--- src/rtl/threshold_monitor_pkg.sv ---
// Shared types and constants for the threshold monitor and the comparators it uses.
package threshold_monitor_pkg;

  localparam int DEF_WIDTH = 4;
  localparam int DEB_CNT_W = 4;

  typedef enum logic [1:0] {
    NORMAL    = 2'b00,
    PEND_HIGH = 2'b01,
    ALARM     = 2'b10,
    PEND_LOW  = 2'b11
  } mon_state_t;

  typedef struct packed {
    logic a_maior_que_b;
    logic a_menor_que_b;
    logic a_igual_b;
  } cmp_flags_t;

endpackage

--- src/rtl/comparator_4bit_struct.sv ---
// Unsigned 4-bit magnitude comparator; exactly one flag is high for any a/b pair.
module comparator_4bit_struct
  import threshold_monitor_pkg::*;
(
  input  logic [DEF_WIDTH-1:0] a,
  input  logic [DEF_WIDTH-1:0] b,
  output cmp_flags_t           flags
);

  assign flags.a_maior_que_b = (a > b);
  assign flags.a_menor_que_b = (a < b);
  assign flags.a_igual_b     = (a == b);

endmodule

--- src/rtl/threshold_monitor_4bit.sv ---
// Debounced high/low threshold alarm with a saturating alarm-entry counter.
//
// state     | meaning
// ----------|-----------------------------------------------------------
// NORMAL    | no alarm, no qualifying run in progress
// PEND_HIGH | no alarm yet, cnt samples in a row above thr_high so far
// ALARM     | alarm raised, no exit run in progress
// PEND_LOW  | alarm still raised, cnt samples in a row below thr_low so far
module threshold_monitor_4bit
  import threshold_monitor_pkg::*;
#(
  parameter int WIDTH    = DEF_WIDTH,
  parameter int DEBOUNCE = 3,
  parameter int CNT_W    = 8
) (
  input  logic             clk,
  input  logic             rst_n,
  input  logic             clear,
  input  logic             sample_valid,
  input  logic [WIDTH-1:0] sample,
  input  logic [WIDTH-1:0] thr_high,
  input  logic [WIDTH-1:0] thr_low,
  output logic             alarm,
  output logic             alarm_rise,
  output logic [CNT_W-1:0] event_count,
  output logic             cfg_err,
  output logic             gt_q,
  output logic             lt_q,
  output logic             eq_q
);

  localparam logic [DEB_CNT_W:0] DEB_L   = (DEB_CNT_W+1)'(DEBOUNCE);
  localparam logic [CNT_W-1:0]   CNT_MAX = '1;
  localparam logic [CNT_W-1:0]   CNT_ONE = {{(CNT_W-1){1'b0}}, 1'b1};

  cmp_flags_t cmp_high;
  cmp_flags_t cmp_low;

  mon_state_t           state_q, state_d;
  logic [DEB_CNT_W-1:0] cnt_q, cnt_d;
  logic [DEB_CNT_W:0]   cnt_inc;
  logic                 rise_d;
  logic                 above, below;
  logic                 cfg_err_q, alarm_rise_q;
  logic                 gt_r, lt_r, eq_r;
  logic [CNT_W-1:0]     event_count_q;

  comparator_4bit_struct u_cmp_high (
    .a     (sample),
    .b     (thr_high),
    .flags (cmp_high)
  );

  comparator_4bit_struct u_cmp_low (
    .a     (sample),
    .b     (thr_low),
    .flags (cmp_low)
  );

  // Equality never qualifies; the low side folds in all three flags so a
  // malformed flag set from the comparator cannot count as "below".
  assign above   = cmp_high.a_maior_que_b;
  assign below   = cmp_low.a_menor_que_b & ~cmp_low.a_igual_b & ~cmp_low.a_maior_que_b;
  assign cnt_inc = {1'b0, cnt_q} + {{DEB_CNT_W{1'b0}}, 1'b1};

  always_comb begin
    state_d = state_q;
    cnt_d   = cnt_q;
    rise_d  = 1'b0;
    if (sample_valid && !cfg_err_q) begin
      unique case (state_q)
        NORMAL: begin
          if (above) begin
            if (DEBOUNCE == 1) begin
              state_d = ALARM;
              cnt_d   = '0;
              rise_d  = 1'b1;
            end else begin
              state_d = PEND_HIGH;
              cnt_d   = {{(DEB_CNT_W-1){1'b0}}, 1'b1};
            end
          end
        end
        PEND_HIGH: begin
          if (!above) begin
            state_d = NORMAL;
            cnt_d   = '0;
          end else if (cnt_inc == DEB_L) begin
            state_d = ALARM;
            cnt_d   = '0;
            rise_d  = 1'b1;
          end else begin
            cnt_d = cnt_inc[DEB_CNT_W-1:0];
          end
        end
        ALARM: begin
          if (below) begin
            if (DEBOUNCE == 1) begin
              state_d = NORMAL;
              cnt_d   = '0;
            end else begin
              state_d = PEND_LOW;
              cnt_d   = {{(DEB_CNT_W-1){1'b0}}, 1'b1};
            end
          end
        end
        PEND_LOW: begin
          if (!below) begin
            state_d = ALARM;
            cnt_d   = '0;
          end else if (cnt_inc == DEB_L) begin
            state_d = NORMAL;
            cnt_d   = '0;
          end else begin
            cnt_d = cnt_inc[DEB_CNT_W-1:0];
          end
        end
        default: begin
          state_d = NORMAL;
          cnt_d   = '0;
        end
      endcase
    end
  end

  always_ff @(posedge clk or negedge rst_n) begin
    if (!rst_n) begin
      state_q       <= NORMAL;
      cnt_q         <= '0;
      alarm_rise_q  <= 1'b0;
      event_count_q <= '0;
      cfg_err_q     <= 1'b0;
      gt_r          <= 1'b0;
      lt_r          <= 1'b0;
      eq_r          <= 1'b0;
    end else begin
      // cfg_err keeps tracking the thresholds even through a clear
      cfg_err_q <= (thr_low > thr_high);
      if (clear) begin
        state_q       <= NORMAL;
        cnt_q         <= '0;
        alarm_rise_q  <= 1'b0;
        event_count_q <= '0;
        gt_r          <= 1'b0;
        lt_r          <= 1'b0;
        eq_r          <= 1'b0;
      end else begin
        state_q      <= state_d;
        cnt_q        <= cnt_d;
        alarm_rise_q <= rise_d;
        if (rise_d && (event_count_q != CNT_MAX))
          event_count_q <= event_count_q + CNT_ONE;
        if (sample_valid) begin
          gt_r <= cmp_high.a_maior_que_b;
          lt_r <= cmp_high.a_menor_que_b;
          eq_r <= cmp_high.a_igual_b;
        end
      end
    end
  end

  // ALARM and PEND_LOW share the state MSB, so alarm comes straight off the register
  assign alarm       = state_q[1];
  assign alarm_rise  = alarm_rise_q;
  assign event_count = event_count_q;
  assign cfg_err     = cfg_err_q;
  assign gt_q        = gt_r;
  assign lt_q        = lt_r;
  assign eq_q        = eq_r;

endmodule

--- config.mk ---
export PLATFORM = ihp-sg13g2
export DESIGN_NAME = threshold_monitor_4bit
export DESIGN_NICKNAME = d
export VERILOG_FILES = /design/src/rtl/threshold_monitor_pkg.sv /design/src/rtl/comparator_4bit_struct.sv /design/src/rtl/threshold_monitor_4bit.sv
export SDC_FILE = /design/constraint.sdc
export NUM_CORES = 1
export LEC_CHECK = 0
export ABC_CLOCK_PERIOD_IN_PS = 3000
export BUFFER_PORTS_ARGS = -buffer_cell sg13g2_buf_4
export CAP_MARGIN = 30
export CORE_MARGIN = 24
export CORE_UTILIZATION = 45
export CTS_BUF_LIST = sg13g2_buf_8
export CTS_CLUSTER_DIAMETER = 100
export DETAILED_ROUTE_END_ITERATION = 16
export GPL_TIMING_DRIVEN = 0
export MAX_ROUTING_LAYER = Metal4
export PLACE_DENSITY = 0.69
export SYNTH_ARGS = -nofsm -noshare
export SYNTH_HDL_FRONTEND = slang
export SYNTH_SLANG_ARGS = --single-unit
--- constraint.sdc ---
create_clock -name clk -period 3 [get_ports clk]
set_input_delay 0.6 -clock clk [delete_from_list [all_inputs] [get_ports clk]]
set_output_delay 0.6 -clock clk [all_outputs]
set_load 0.01 [all_outputs]
Yosys cells after proc, flatten, opt, wreduce, memory -nomap -nowiden
Index checks and enable logic that the tools add are counted.
- bits in registers: 19
- logic and storage cells: 69
- add/sub/neg operators: 2
- order comparisons: 5
- equality and inequality tests: 11
- mux-type cells: 30
- bitwise operators: 4
- reductions and logical operators: 9
- operator list (kind ; number):
    $mux 4 ; 7
    $mux 2 ; 8
    $mux 8 ; 2
    $pmux 4 s4 ; 1
    $gt 4x4->1 ; 3
    $mux 1 ; 11
    $add 8x1->8 const B ; 1
    $eq 4x4->1 ; 2
    $lt 4x4->1 ; 2
    $ne 4x4->1 const B ; 2
    $ne 8x8->1 const B ; 1
    $pmux 2 s4 ; 1
    $ne 3x3->1 const B ; 2
    $reduce_bool 2->1 ; 3
    $add 4x1->5 const B ; 1
    $eq 5x2->1 const B ; 1
    $reduce_and 5->1 ; 1
    $eq 2x2->1 const B ; 2
    $reduce_and 3->1 ; 1
    $and 1x1->1 ; 2
    $eq 2x1->1 const B ; 1
    $logic_and 1x1->1 ; 2
    $logic_not 2->1 ; 1
    $not 1->1 ; 2
    $logic_not 1->1 ; 1

Longest topological paths before layout
Gate-level depths: netlist (run 1).
- depth in word-level cells: 9
- depth in mapped cells: 7
- depth with buffers taken out: 7

Modules after synthesis
A second synthesis (run 1) with hierarchy kept.
- cell total of the unflattened synthesis: 159
- area, all modules: 2267.9 um^2
- by module, submodules not included (module ; times used ; cells an instance ; area each (um^2) ; seq. area each (um^2)):
    threshold_monitor_4bit ; 1 ; 117 ; 1850.6 ; 930.8
    comparator_4bit_struct ; 2 ; 21 ; 208.7 ; 0.0

Worst setup path before layout (run 1)
No wires, ideal clock.
- path kind: input to register
- start point: in thr_high[3]
- end point: reg event_count_q[3], in the netlist event_count[3]
- library setup time: 0.122 ns
- arrival: 1.619 ns
- setup slack: 1.259 ns
- stages on the path: 7
- buffers on the path: 0
- cells stage by stage: nand2b_1 nand4_1 a21o_1 a221oi_1 nand4_1 xor2_1 nor2_1
- cells in the longest elaborated chain, start to end: 6
- ends and longest elaborated chain (item ; RTL line ; text):
    start, declared ; threshold_monitor_4bit.sv:21 ; input logic [WIDTH-1:0] thr_high,
    $gt 4x4->1 ; comparator_4bit_struct.sv:10 ; assign flags.a_maior_que_b = (a > b);
    $mux 1 ; threshold_monitor_4bit.sv:85 ; if (!above) begin
    $mux 1 ; threshold_monitor_4bit.sv:71 ; unique case (state_q)
    $mux 1 ; threshold_monitor_4bit.sv:70 ; if (sample_valid && !cfg_err_q) begin
    $logic_and 1x1->1 ; threshold_monitor_4bit.sv:151 ; if (rise_d && (event_count_q != CNT_MAX))
    $reduce_bool 2->1 (no source line) ; -- ;
    end signal, assigned ; threshold_monitor_4bit.sv:152 ; event_count_q <= event_count_q + CNT_ONE;
    end, declared ; threshold_monitor_4bit.sv:46 ; logic [CNT_W-1:0] event_count_q;
Every way passes these cells.
A chain may end at the register's enable or synchronous reset.

Worst setup path after layout (run 1)
Same ends and word-level chain as after synthesis.

==> results of run 1 <==
final cells by class:
class,count,area (um^2)
fill,236,1693
multi-input combinational,118,1172
sequential,19,930.8
timing repair buffer,33,450.0
clock buffer,5,117.9
inverter,12,65.32
buffer,1,7.258
clock inverter,1,5.443
kinds of logic after synthesis:
logic type      Yosys count  synth area share [%]
simple gates             70                 29.03
compound gates           40                 19.34
flops                    19                 42.79
buf+inv                  13                 3.336
xor+xnor                  7                 4.671
mux                       1                0.8341
worst max-delay path, cell delays in order:
cell and delay, ns:
buf_4 0.08, nand2b_1 0.09, nand4_1 0.15, a21o_1 0.20
a221oi_1 0.40, nand4_1 0.22, xor2_1 0.13, nor2_1 0.06
flip-flops by register name (all words and copies together), names as in the netlist:
name / count
event_count: 8
cnt_q: 4
state_q: 2
alarm_rise: 1
cfg_err: 1
eq_q: 1
gt_q: 1
lt_q: 1
how the worst min path moves through the flow:
stage,start,endpoint,slack (ns),depth (start not counted)
final,event_count[7],event_count[7],0.33,2
after global routing,event_count[7],event_count[7],0.36,2
after CTS,event_count[7],event_count[7],0.34,2
after detailed placement,event_count[7],event_count[7],0.33,2
after global placement,event_count[7],event_count[7],0.31,2
after floorplan,cnt_q[0],cnt_q[0],0.30,2
report_power, final:
group | total, mW | switching [mW] | internal [mW]
Sequential | 0.354 | 0.00387 | 0.350
Combinational | 0.0629 | 0.0335 | 0.0294
Clock | 0.189 | 0.0653 | 0.124
through the flow:
stage / total power [mW] / setup slack, ns / utilization [%] / std cells / hold WS (ns)
after detailed placement: 0.4188 / 0.9559 / 59.11 / 183 / 0.3275
after global placement: 0.4158 / 0.9932 / 58.46 / 179 / 0.3111
after CTS: 0.6094 / 1.099 / 61.89 / 189 / 0.3375
after global routing: 0.6292 / 0.9543 / 61.89 / 189 / 0.3612
final: 0.6057 / 1.084 / 61.89 / 189 / 0.3279
after floorplan: 0.3868 / 1.259 / - / 150 / 0.3043
metal layers:
layer / track usage [%] / vias up / wire (um)
Metal5: - / - / 0
Metal4: 0 / 0 / 88
Metal3: 7.508 / 16 / 1971
Metal2: 13.43 / 539 / 2628
Metal1: - / 628 / -
cells in the final DEF (no fill, tap or decap), drive strengths merged, types with 6 or more instances in the layout:
| master | instances |
|---|---|
| nor2 | 20 |
| nand2 | 9 |
| buf | 39 |
| dfrbpq | 19 |
| a21oi | 20 |
| nand2b | 11 |
| a21o | 6 |
| inv | 13 |
| xor2 | 6 |
==> flow_metrics.tcl, run 1 <==
set metrics [dict create \
    status "finished, final reports clean" \
    path_class "in2reg" \
    diodes 0 \
    max_freq_ghz 0.5218 \
    initial_utilization_pct 48.98 \
    vias_per_cell 6.259 \
    vias 1183 \
    grt_pass1_vias 1229 \
    cts-buffers-inserted 5 \
    hold_viol_final 0 \
    area_growth_pct 26.36 \
    ys_seq_area_share_pct 42.79 \
    r2r_cells 7 \
    tightestPinTransition_ns 0.4396 \
    ant_nets 0 \
    final_area_um2 2749 \
    setup_viol 0 \
    relSlewSlack_pct 82.47 \
    path_clk_slew_ns 0.02 \
    place.gp.congestion 0.6340 \
    post-cts-setup-buffers 0 \
    synth_cell_types 26 \
    coreArea_um2 4442 \
    fin_crit_sh_pct 63.88 \
    dp_hpwl_um 3875 \
    grt_pass1_wl_um 7819 \
    drc_errors 0 \
    dieArea_um2 13810 \
    crit-reg2reg-launch "cnt_q[0]" \
    cts_resized 0 \
    cts_tree "built" \
    timing.setup.tns_ns 0 \
    clk_latency_ns 0.14 \
    maxCapViolations 0 \
    netlist_area_um2 2175 \
    first_pass_iters 4 \
    peakVddDrop_uv 1933 \
    row_count 17 \
    syn_nets 166 \
    critPathMaxFanout 6 \
    synth_common_cells "a21oi_1, nor2_1, dfrbpq_1, inv_1, nand2b_1" \
    wire_per_inst_um 24.80 \
    crit_required_ns 3.02 \
    clock-skew-final_ns 0.003596 \
    dieWidth_um 117.5 \
    period_needed_ns 1.916 \
    synthTopCellsByArea "dfrbpq_1, a21oi_1, nor2_1, nand2b_1, xor2_1" \
    drt_iter0_markers 74 \
    die_h_um 117.5 \
    r2r_slack_ns 1.34 \
    cp-end-kind "flop" \
    power.density_nw_per_um2 220.4 \
    antenna_found_initial 0 \
    r2r_end "event_count[3]" \
    io_pins 30 \
    synth-main-ff-cell "dfrbpq_1" \
    power.leakage_nw 123.2 \
    drv_fanout 0 \
    fin_nets 206 \
    synth_area_leader_cell "dfrbpq_1" \
    wl_um 4688 \
    yosys_warnings 1 \
    dpl-instance-area_um2 2625 \
    grt_usage_pct 7.029 \
    start_kind "input port" \
    grt_setup_unrepaired "no" \
    hold_class "reg2reg" \
    clock_tree.buffer_depth 2 \
    grt_max_degree 9 \
    synthCells 150 \
    hold_buffers 0 \
    htreeDepth 2 \
    avgSynthCellArea_um2 14.50 \
    worstPathArrival_ns 1.93 \
    cts.sinks 19 \
    crit_start "thr_high[3]" \
    cts_root_buf "buf_8" \
    drive_gt1_share_pct 20.11 \
    yosysTopAreaCellShare_pct 42.79 \
    slew_violations 0 \
    tap_cells 0 \
    synth_seq_cells 19 \
    grt_overflow 0 \
    port_buffers 29 \
    endpoint "event_count[3]" \
]
No activity file was read; power rests on OpenSTA's default activity.
==> inputs of run 2 (changes only) <==
ABC_AREA = 1   (was not set)
ABC_CLOCK_PERIOD_IN_PS = 2000   (was 3000)
PLACE_DENSITY = 0.68   (was 0.69)
clock period = 2 ns   (was 3 ns; I/O delays follow)
==> flow_metrics.tcl, run 2 <==
set metrics [dict create \
    port_buffers 28 \
    htreeDepth 2 \
    area_growth_pct 25.88 \
    cp-end-kind "flop" \
    drc_errors 0 \
    wl_metal4_um 15 \
    dieArea_um2 13960 \
    dp_cells 202 \
    crit_required_ns 2.02 \
    layoutNonFillerInstCount 208 \
    dieWidth_um 118.2 \
    cts-buffers-inserted 5 \
    whs_endpoint "lt_q" \
    grt_max_degree 9 \
    post-cts-setup-buffers 0 \
    r2r_cells 12 \
    power.leakage_nw 124.2 \
    seqPwrFrac_pct 56.1 \
    grt_overflow 0 \
    clk_latency_ns 0.14 \
    critical_path.top_delay_family "simple AND/OR/NAND/NOR gates" \
    holdWs_ns 0.2959 \
    finalWorstSetupSlack_ns 0.3926 \
    vias_per_cell 5.404 \
    netSwitchingPower_uw 231.9 \
    final_common_cell "buf_4" \
    maxCapViolations 0 \
    tightestPinTransition_ns 0.2779 \
    syn_nets 184 \
    coreArea_um2 4503 \
    synth_seq_cells 19 \
    cts_resized 0 \
    die_h_um 118.2 \
    slowest_stage "nand3_1" \
    timing.setup.tns_ns 0 \
    dpl-instance-area_um2 2665 \
    critPathMaxFanout 8 \
    synth-main-ff-cell "dfrbpq_1" \
    layout_common_cells "buf_4, inv_1, nor2_1" \
    hold_viol_final 0 \
    min_path_cells 2 \
    status "finished, final reports clean" \
    io_pins 30 \
    fin_crit_sh_pct 80.37 \
    cts_root_buf "buf_8" \
    yosys_warnings 1 \
    avgSynthCellArea_um2 13.19 \
    crit_top_cell "nor2_2" \
    wl_um 4323 \
    crit_chain "buf_4 -> inv_2 -> nand2_1 -> nand2_2 -> nor2b_2 -> nand3_1 -> nand2_2 -> nand3_1 -> nor2_2 -> nand2b_2 -> buf_8 -> buf_1 -> nor2b_2 -> nor2_2 -> nor2_2" \
    slew_violations 0 \
    hold_buffers 0 \
    synth_common_cells "nor2_1, inv_1, nand2_1, dfrbpq_1" \
    setup_viol 0 \
    row_count 17 \
    preCtsSetupSlack_ns 0.2604 \
    dr_wl_metal3_um 1756 \
    clockPowerShare_pct 26.6 \
    yosysTopAreaCellShare_pct 42.02 \
    hp-start "lt_q" \
    max_freq_ghz 0.6221 \
    worstPathArrival_ns 1.63 \
    r2r_end "event_count[1]" \
    place.gp.congestion 0.6216 \
    path_class "in2reg" \
    drv_fanout 0 \
    antenna_found_initial 0 \
    fin_nets 225 \
    first_pass_iters 4 \
    grt_setup_unrepaired "no" \
    synthCells 168 \
    sw_frac_of_total_pct 21.59 \
    dp_hpwl_um 3538 \
    ant_nets 0 \
    final_area_um2 2789 \
    r2r_slack_ns 0.49 \
    peakVddDrop_uv 2983 \
    netlist_area_um2 2215 \
    clock-skew-final_ns 0.001511 \
    cp_num_buf_inv 4 \
    period_needed_ns 1.607 \
    hold_class "reg2reg" \
    synth_area_leader_cell "dfrbpq_1" \
    synth_cell_types 24 \
    yosysMostFrequentCell "nor2_1" \
    start_kind "input port" \
    cts_tree "built" \
    grt_pass1_wl_um 7099 \
    power.density_nw_per_um2 385.2 \
    power_frac_comb_pct 17.3 \
    diodes 0 \
    vias 1124 \
    clock_tree.buffer_depth 2 \
    p_int_uw 842.1 \
    grt_pass1_vias 1152 \
    drive_gt1_share_pct 25.48 \
    slowest_delay_ns 0.20 \
    tap_cells 0 \
    grt_usage_pct 6.417 \
    crit-reg2reg-launch "event_count[0]" \
    initial_utilization_pct 49.19 \
    drt-metal2-wl_um 2551 \
    drt_iter0_markers 58 \
    cts.sinks 19 \
    synthTopCellsByArea "dfrbpq_1, nor2_1, nand2_1, inv_1, nand3_1" \
    wire_per_inst_um 20.78 \
    largest_register_ff_count 8 \
    relSlewSlack_pct 88.92 \
    ys_seq_area_share_pct 42.02 \
    path_clk_slew_ns 0.03 \
]
run 2: changes by cell type in the layout (fill, tap and decap cells not counted), moves of 5 or more:
| cell | before | now |
|---|---|---|
| a21o_1 | 6 | 1 |
| nor2_1 | 20 | 25 |
| nor2_2 | 0 | 7 |
| nand3_1 | 5 | 13 |
| nand2_1 | 9 | 20 |
| nand2b_1 | 10 | 1 |
| inv_1 | 13 | 25 |
| o21ai_1 | 4 | 13 |
| a21oi_1 | 20 | 10 |
| a221oi_1 | 5 | 0 |
run 2: metrics by stage:
| stage | util, % | total power [mW] |
|---|---|---|
| 2_1_floorplan | - | 0.7173 |
| 3_3_place_gp | 58.22 | 0.7835 |
| 3_5_place_dp | 59.19 | 0.7931 |
| 4_1_cts | 61.93 | 1.084 |
| 5_1_grt | 61.93 | 1.130 |
| 6_report | 61.93 | 1.074 |
run 2: how the worst max path moves through the flow:
| stage | startpoint | to | slack [ns] | cells after the start |
|---|---|---|---|---|
| 2_1_floorplan | sample[0] | event_count[1] | 0.63 | 13 |
| 3_3_place_gp | sample[3] | event_count[5] | 0.41 | 9 |
| 3_5_place_dp | sample[0] | event_count[1] | 0.26 | 15 |
| 4_1_cts | sample[0] | event_count[1] | 0.41 | 15 |
| 5_1_grt | sample[0] | event_count[1] | 0.26 | 15 |
| 6_report | sample[0] | event_count[1] | 0.39 | 15 |
run 2: logic make-up after synthesis:
| group | share of synthesized area (%) |
|---|---|
| compound gates | 11.46 |
| buf+inv | 8.600 |
| simple gates | 33.34 |
| flops | 42.02 |
| xor+xnor | 4.587 |
run 2: layout make-up:
cell class                 instances  area, um^2
multi-input combinational        119        1094
sequential                        19       930.8
buffer                             3       38.10
clock inverter                     1       5.443
fill                             250        1715
timing repair buffer              34       450.0
clock buffer                       5       117.9
inverter                          27       152.4
run 2: power by group through the flow:
| stage | sequential [mW] | clock [mW] | combinational [mW] |
|---|---|---|---|
| 3_3_place_gp | 0.606 | 0 | 0.178 |
| 4_1_cts | 0.603 | 0.293 | 0.188 |
| 2_1_floorplan | 0.603 | 0 | 0.114 |
| 3_5_place_dp | 0.607 | 0 | 0.186 |
| 6_report | 0.603 | 0.286 | 0.186 |
| 5_1_grt | 0.608 | 0.311 | 0.211 |
run 2: per-layer routing:
layer   GRT usage (%)  share of wire, %
Metal3          6.580                41
Metal5              -                 0
Metal2          12.62                59
Metal4              0              0.35
run 2: tightest hold or removal path, delay by kind of cell, from the launching register on:
kind,cells,cell delay [ns]
flops,1,0.18
simple gates,1,0.04
compound gates,1,0.04
==> inputs of run 3 (changes only) <==
ABC_CLOCK_PERIOD_IN_PS = 1650   (was 2000)
clock period = 1.65 ns   (was 2 ns; I/O delays follow)
==> flow_metrics.tcl, run 3 (synthesized netlist as in run 2, its figures left out) <==
set metrics [dict create \
    power.leakage_nw 124.0 \
    largest_register_ff_count 8 \
    slowest_stage "nand3_1" \
    clk_latency_ns 0.14 \
    max_freq_ghz 0.6728 \
    first_pass_iters 4 \
    status "finished, final reports clean" \
    dieWidth_um 118.2 \
    crit_chain "buf_4 -> inv_2 -> nand2_1 -> nand2_2 -> nor2b_2 -> nand3_1 -> nand2_2 -> nand3_1 -> nor2_2 -> nand2b_2 -> buf_8 -> buf_2 -> nor2b_2 -> nor2_2 -> nor2_2" \
    clock-skew-final_ns 0.001548 \
    setup_viol 0 \
    critPathMaxFanout 8 \
    holdWs_ns 0.2959 \
    preCtsSetupSlack_ns -0.01961 \
    cts_tree "built" \
    path_class "in2reg" \
    netSwitchingPower_uw 281.3 \
    drt_iter0_markers 50 \
    final_common_cell "buf_4" \
    sw_frac_of_total_pct 21.60 \
    period_needed_ns 1.486 \
    grt_max_degree 9 \
    grt_pass1_wl_um 7099 \
    dp_cells 202 \
    dp_hpwl_um 3538 \
    path_clk_slew_ns 0.03 \
    grt_usage_pct 6.417 \
    wl_um 4322 \
    initial_utilization_pct 49.19 \
    finalWorstSetupSlack_ns 0.1636 \
    relSlewSlack_pct 88.37 \
    tightestPinTransition_ns 0.2916 \
    start_kind "input port" \
    antenna_found_initial 0 \
    cts.sinks 19 \
    slew_violations 0 \
    grt_setup_unrepaired "no" \
    clockPowerShare_pct 26.6 \
    fin_nets 226 \
    cts-buffers-inserted 5 \
    htreeDepth 2 \
    peakVddDrop_uv 3617 \
    critical_path.top_delay_family "simple AND/OR/NAND/NOR gates" \
    grt_pass1_vias 1152 \
    slowest_delay_ns 0.20 \
    port_buffers 28 \
    coreArea_um2 4503 \
    dieArea_um2 13960 \
    cp-end-kind "flop" \
    worstPathArrival_ns 1.51 \
    wire_per_inst_um 20.68 \
    clock_tree.buffer_depth 2 \
    wl_metal4_um 22 \
    diodes 0 \
    hold_viol_final 0 \
    vias 1129 \
    fin_crit_sh_pct 90.08 \
    hold_class "reg2reg" \
    power.density_nw_per_um2 465.5 \
    drc_errors 0 \
    layout_common_cells "buf_4, inv_1, nor2_1" \
    dr_wl_metal3_um 1768 \
    grt_overflow 0 \
    vias_per_cell 5.402 \
    hold_buffers 0 \
    cp_num_buf_inv 4 \
    finalPower_mw 1.302 \
    p_int_mw 1.021 \
    crit_required_ns 1.67 \
    cts_root_buf "buf_8" \
    layoutNonFillerInstCount 209 \
    tap_cells 0 \
    drv_fanout 0 \
    die_h_um 118.2 \
    io_pins 30 \
    crit_top_cell "nor2_2" \
    place.gp.congestion 0.6216 \
    maxCapViolations 0 \
    seqPwrFrac_pct 56.1 \
    row_count 17 \
    drt-metal2-wl_um 2531 \
    drive_gt1_share_pct 25.84 \
    n_fill_cell 248 \
    ant_nets 0 \
    area_growth_pct 26.29 \
    power_frac_comb_pct 17.3 \
    fin_util_pct 62.13 \
]
## run 3: changes by cell type in the layout (fill, tap and decap cells not counted), sizes merged
cell and delta:
buf +1
## run 3: power groups by stage
stage / logic (mW) / registers (mW) / clock network (mW)
after detailed placement: 0.225 / 0.736 / 0
final: 0.225 / 0.730 / 0.347
after floorplan: 0.138 / 0.731 / 0
after global placement: 0.216 / 0.734 / 0
after global routing: 0.257 / 0.736 / 0.376
after CTS: 0.227 / 0.730 / 0.356
## run 3: per-layer routing
| layer | share of wire [%] | track usage [%] |
|---|---|---|
| Metal2 | 59 | 12.62 |
| Metal3 | 41 | 6.580 |
| Metal4 | 0.51 | 0 |
| Metal5 | 0 | - |
## run 3: tightest hold or removal path, cell delays in order, from the launching register on
cell and delay (ns):
dfrbpq_1 0.18, nand2_1 0.04, o21ai_1 0.04
## run 3: cell type report
cell class,instances,area (um^2),share of cell area [%]
buffer,3,38.10,1.362
clock buffer,5,117.9,4.215
clock inverter,1,5.443,0.1946
inverter,27,152.4,5.447
multi-input combinational,119,1094,39.11
sequential,19,930.8,33.27
timing repair buffer,35,459.0,16.41
## run 3: worst paths after layout
path | startpoint | end | slack [ns] | cells after the start
setup / recovery | sample[0] | event_count[1] | 0.16 | 15
hold / removal | lt_q | lt_q | 0.30 | 2
setup reg to reg | event_count[0] | event_count[3] | 0.22 | 12
hold reg to reg | lt_q | lt_q | 0.30 | 2
max in group asynchronous | rst_n | cnt_q[2] | 0.74 | 3
min in group asynchronous | rst_n | state_q[1] | 0.61 | 2
## run 3: through the flow
step / instance area (um^2) / TNS (ns)
after floorplan: 2215 / 0
after global placement: 2622 / 0
after global routing: 2798 / 0
final: 2798 / 0
after CTS: 2789 / 0
after detailed placement: 2665 / -0.03044
## run 3: repair_timing
| item | 4_1_cts | 5_1_grt |
|---|---|---|
| setup endpoints to repair | 0 | 6 |
| resized for setup | 0 | 1 |
| setup buffers | 0 | 1 |
| hold endpoints to repair | 0 | 0 |
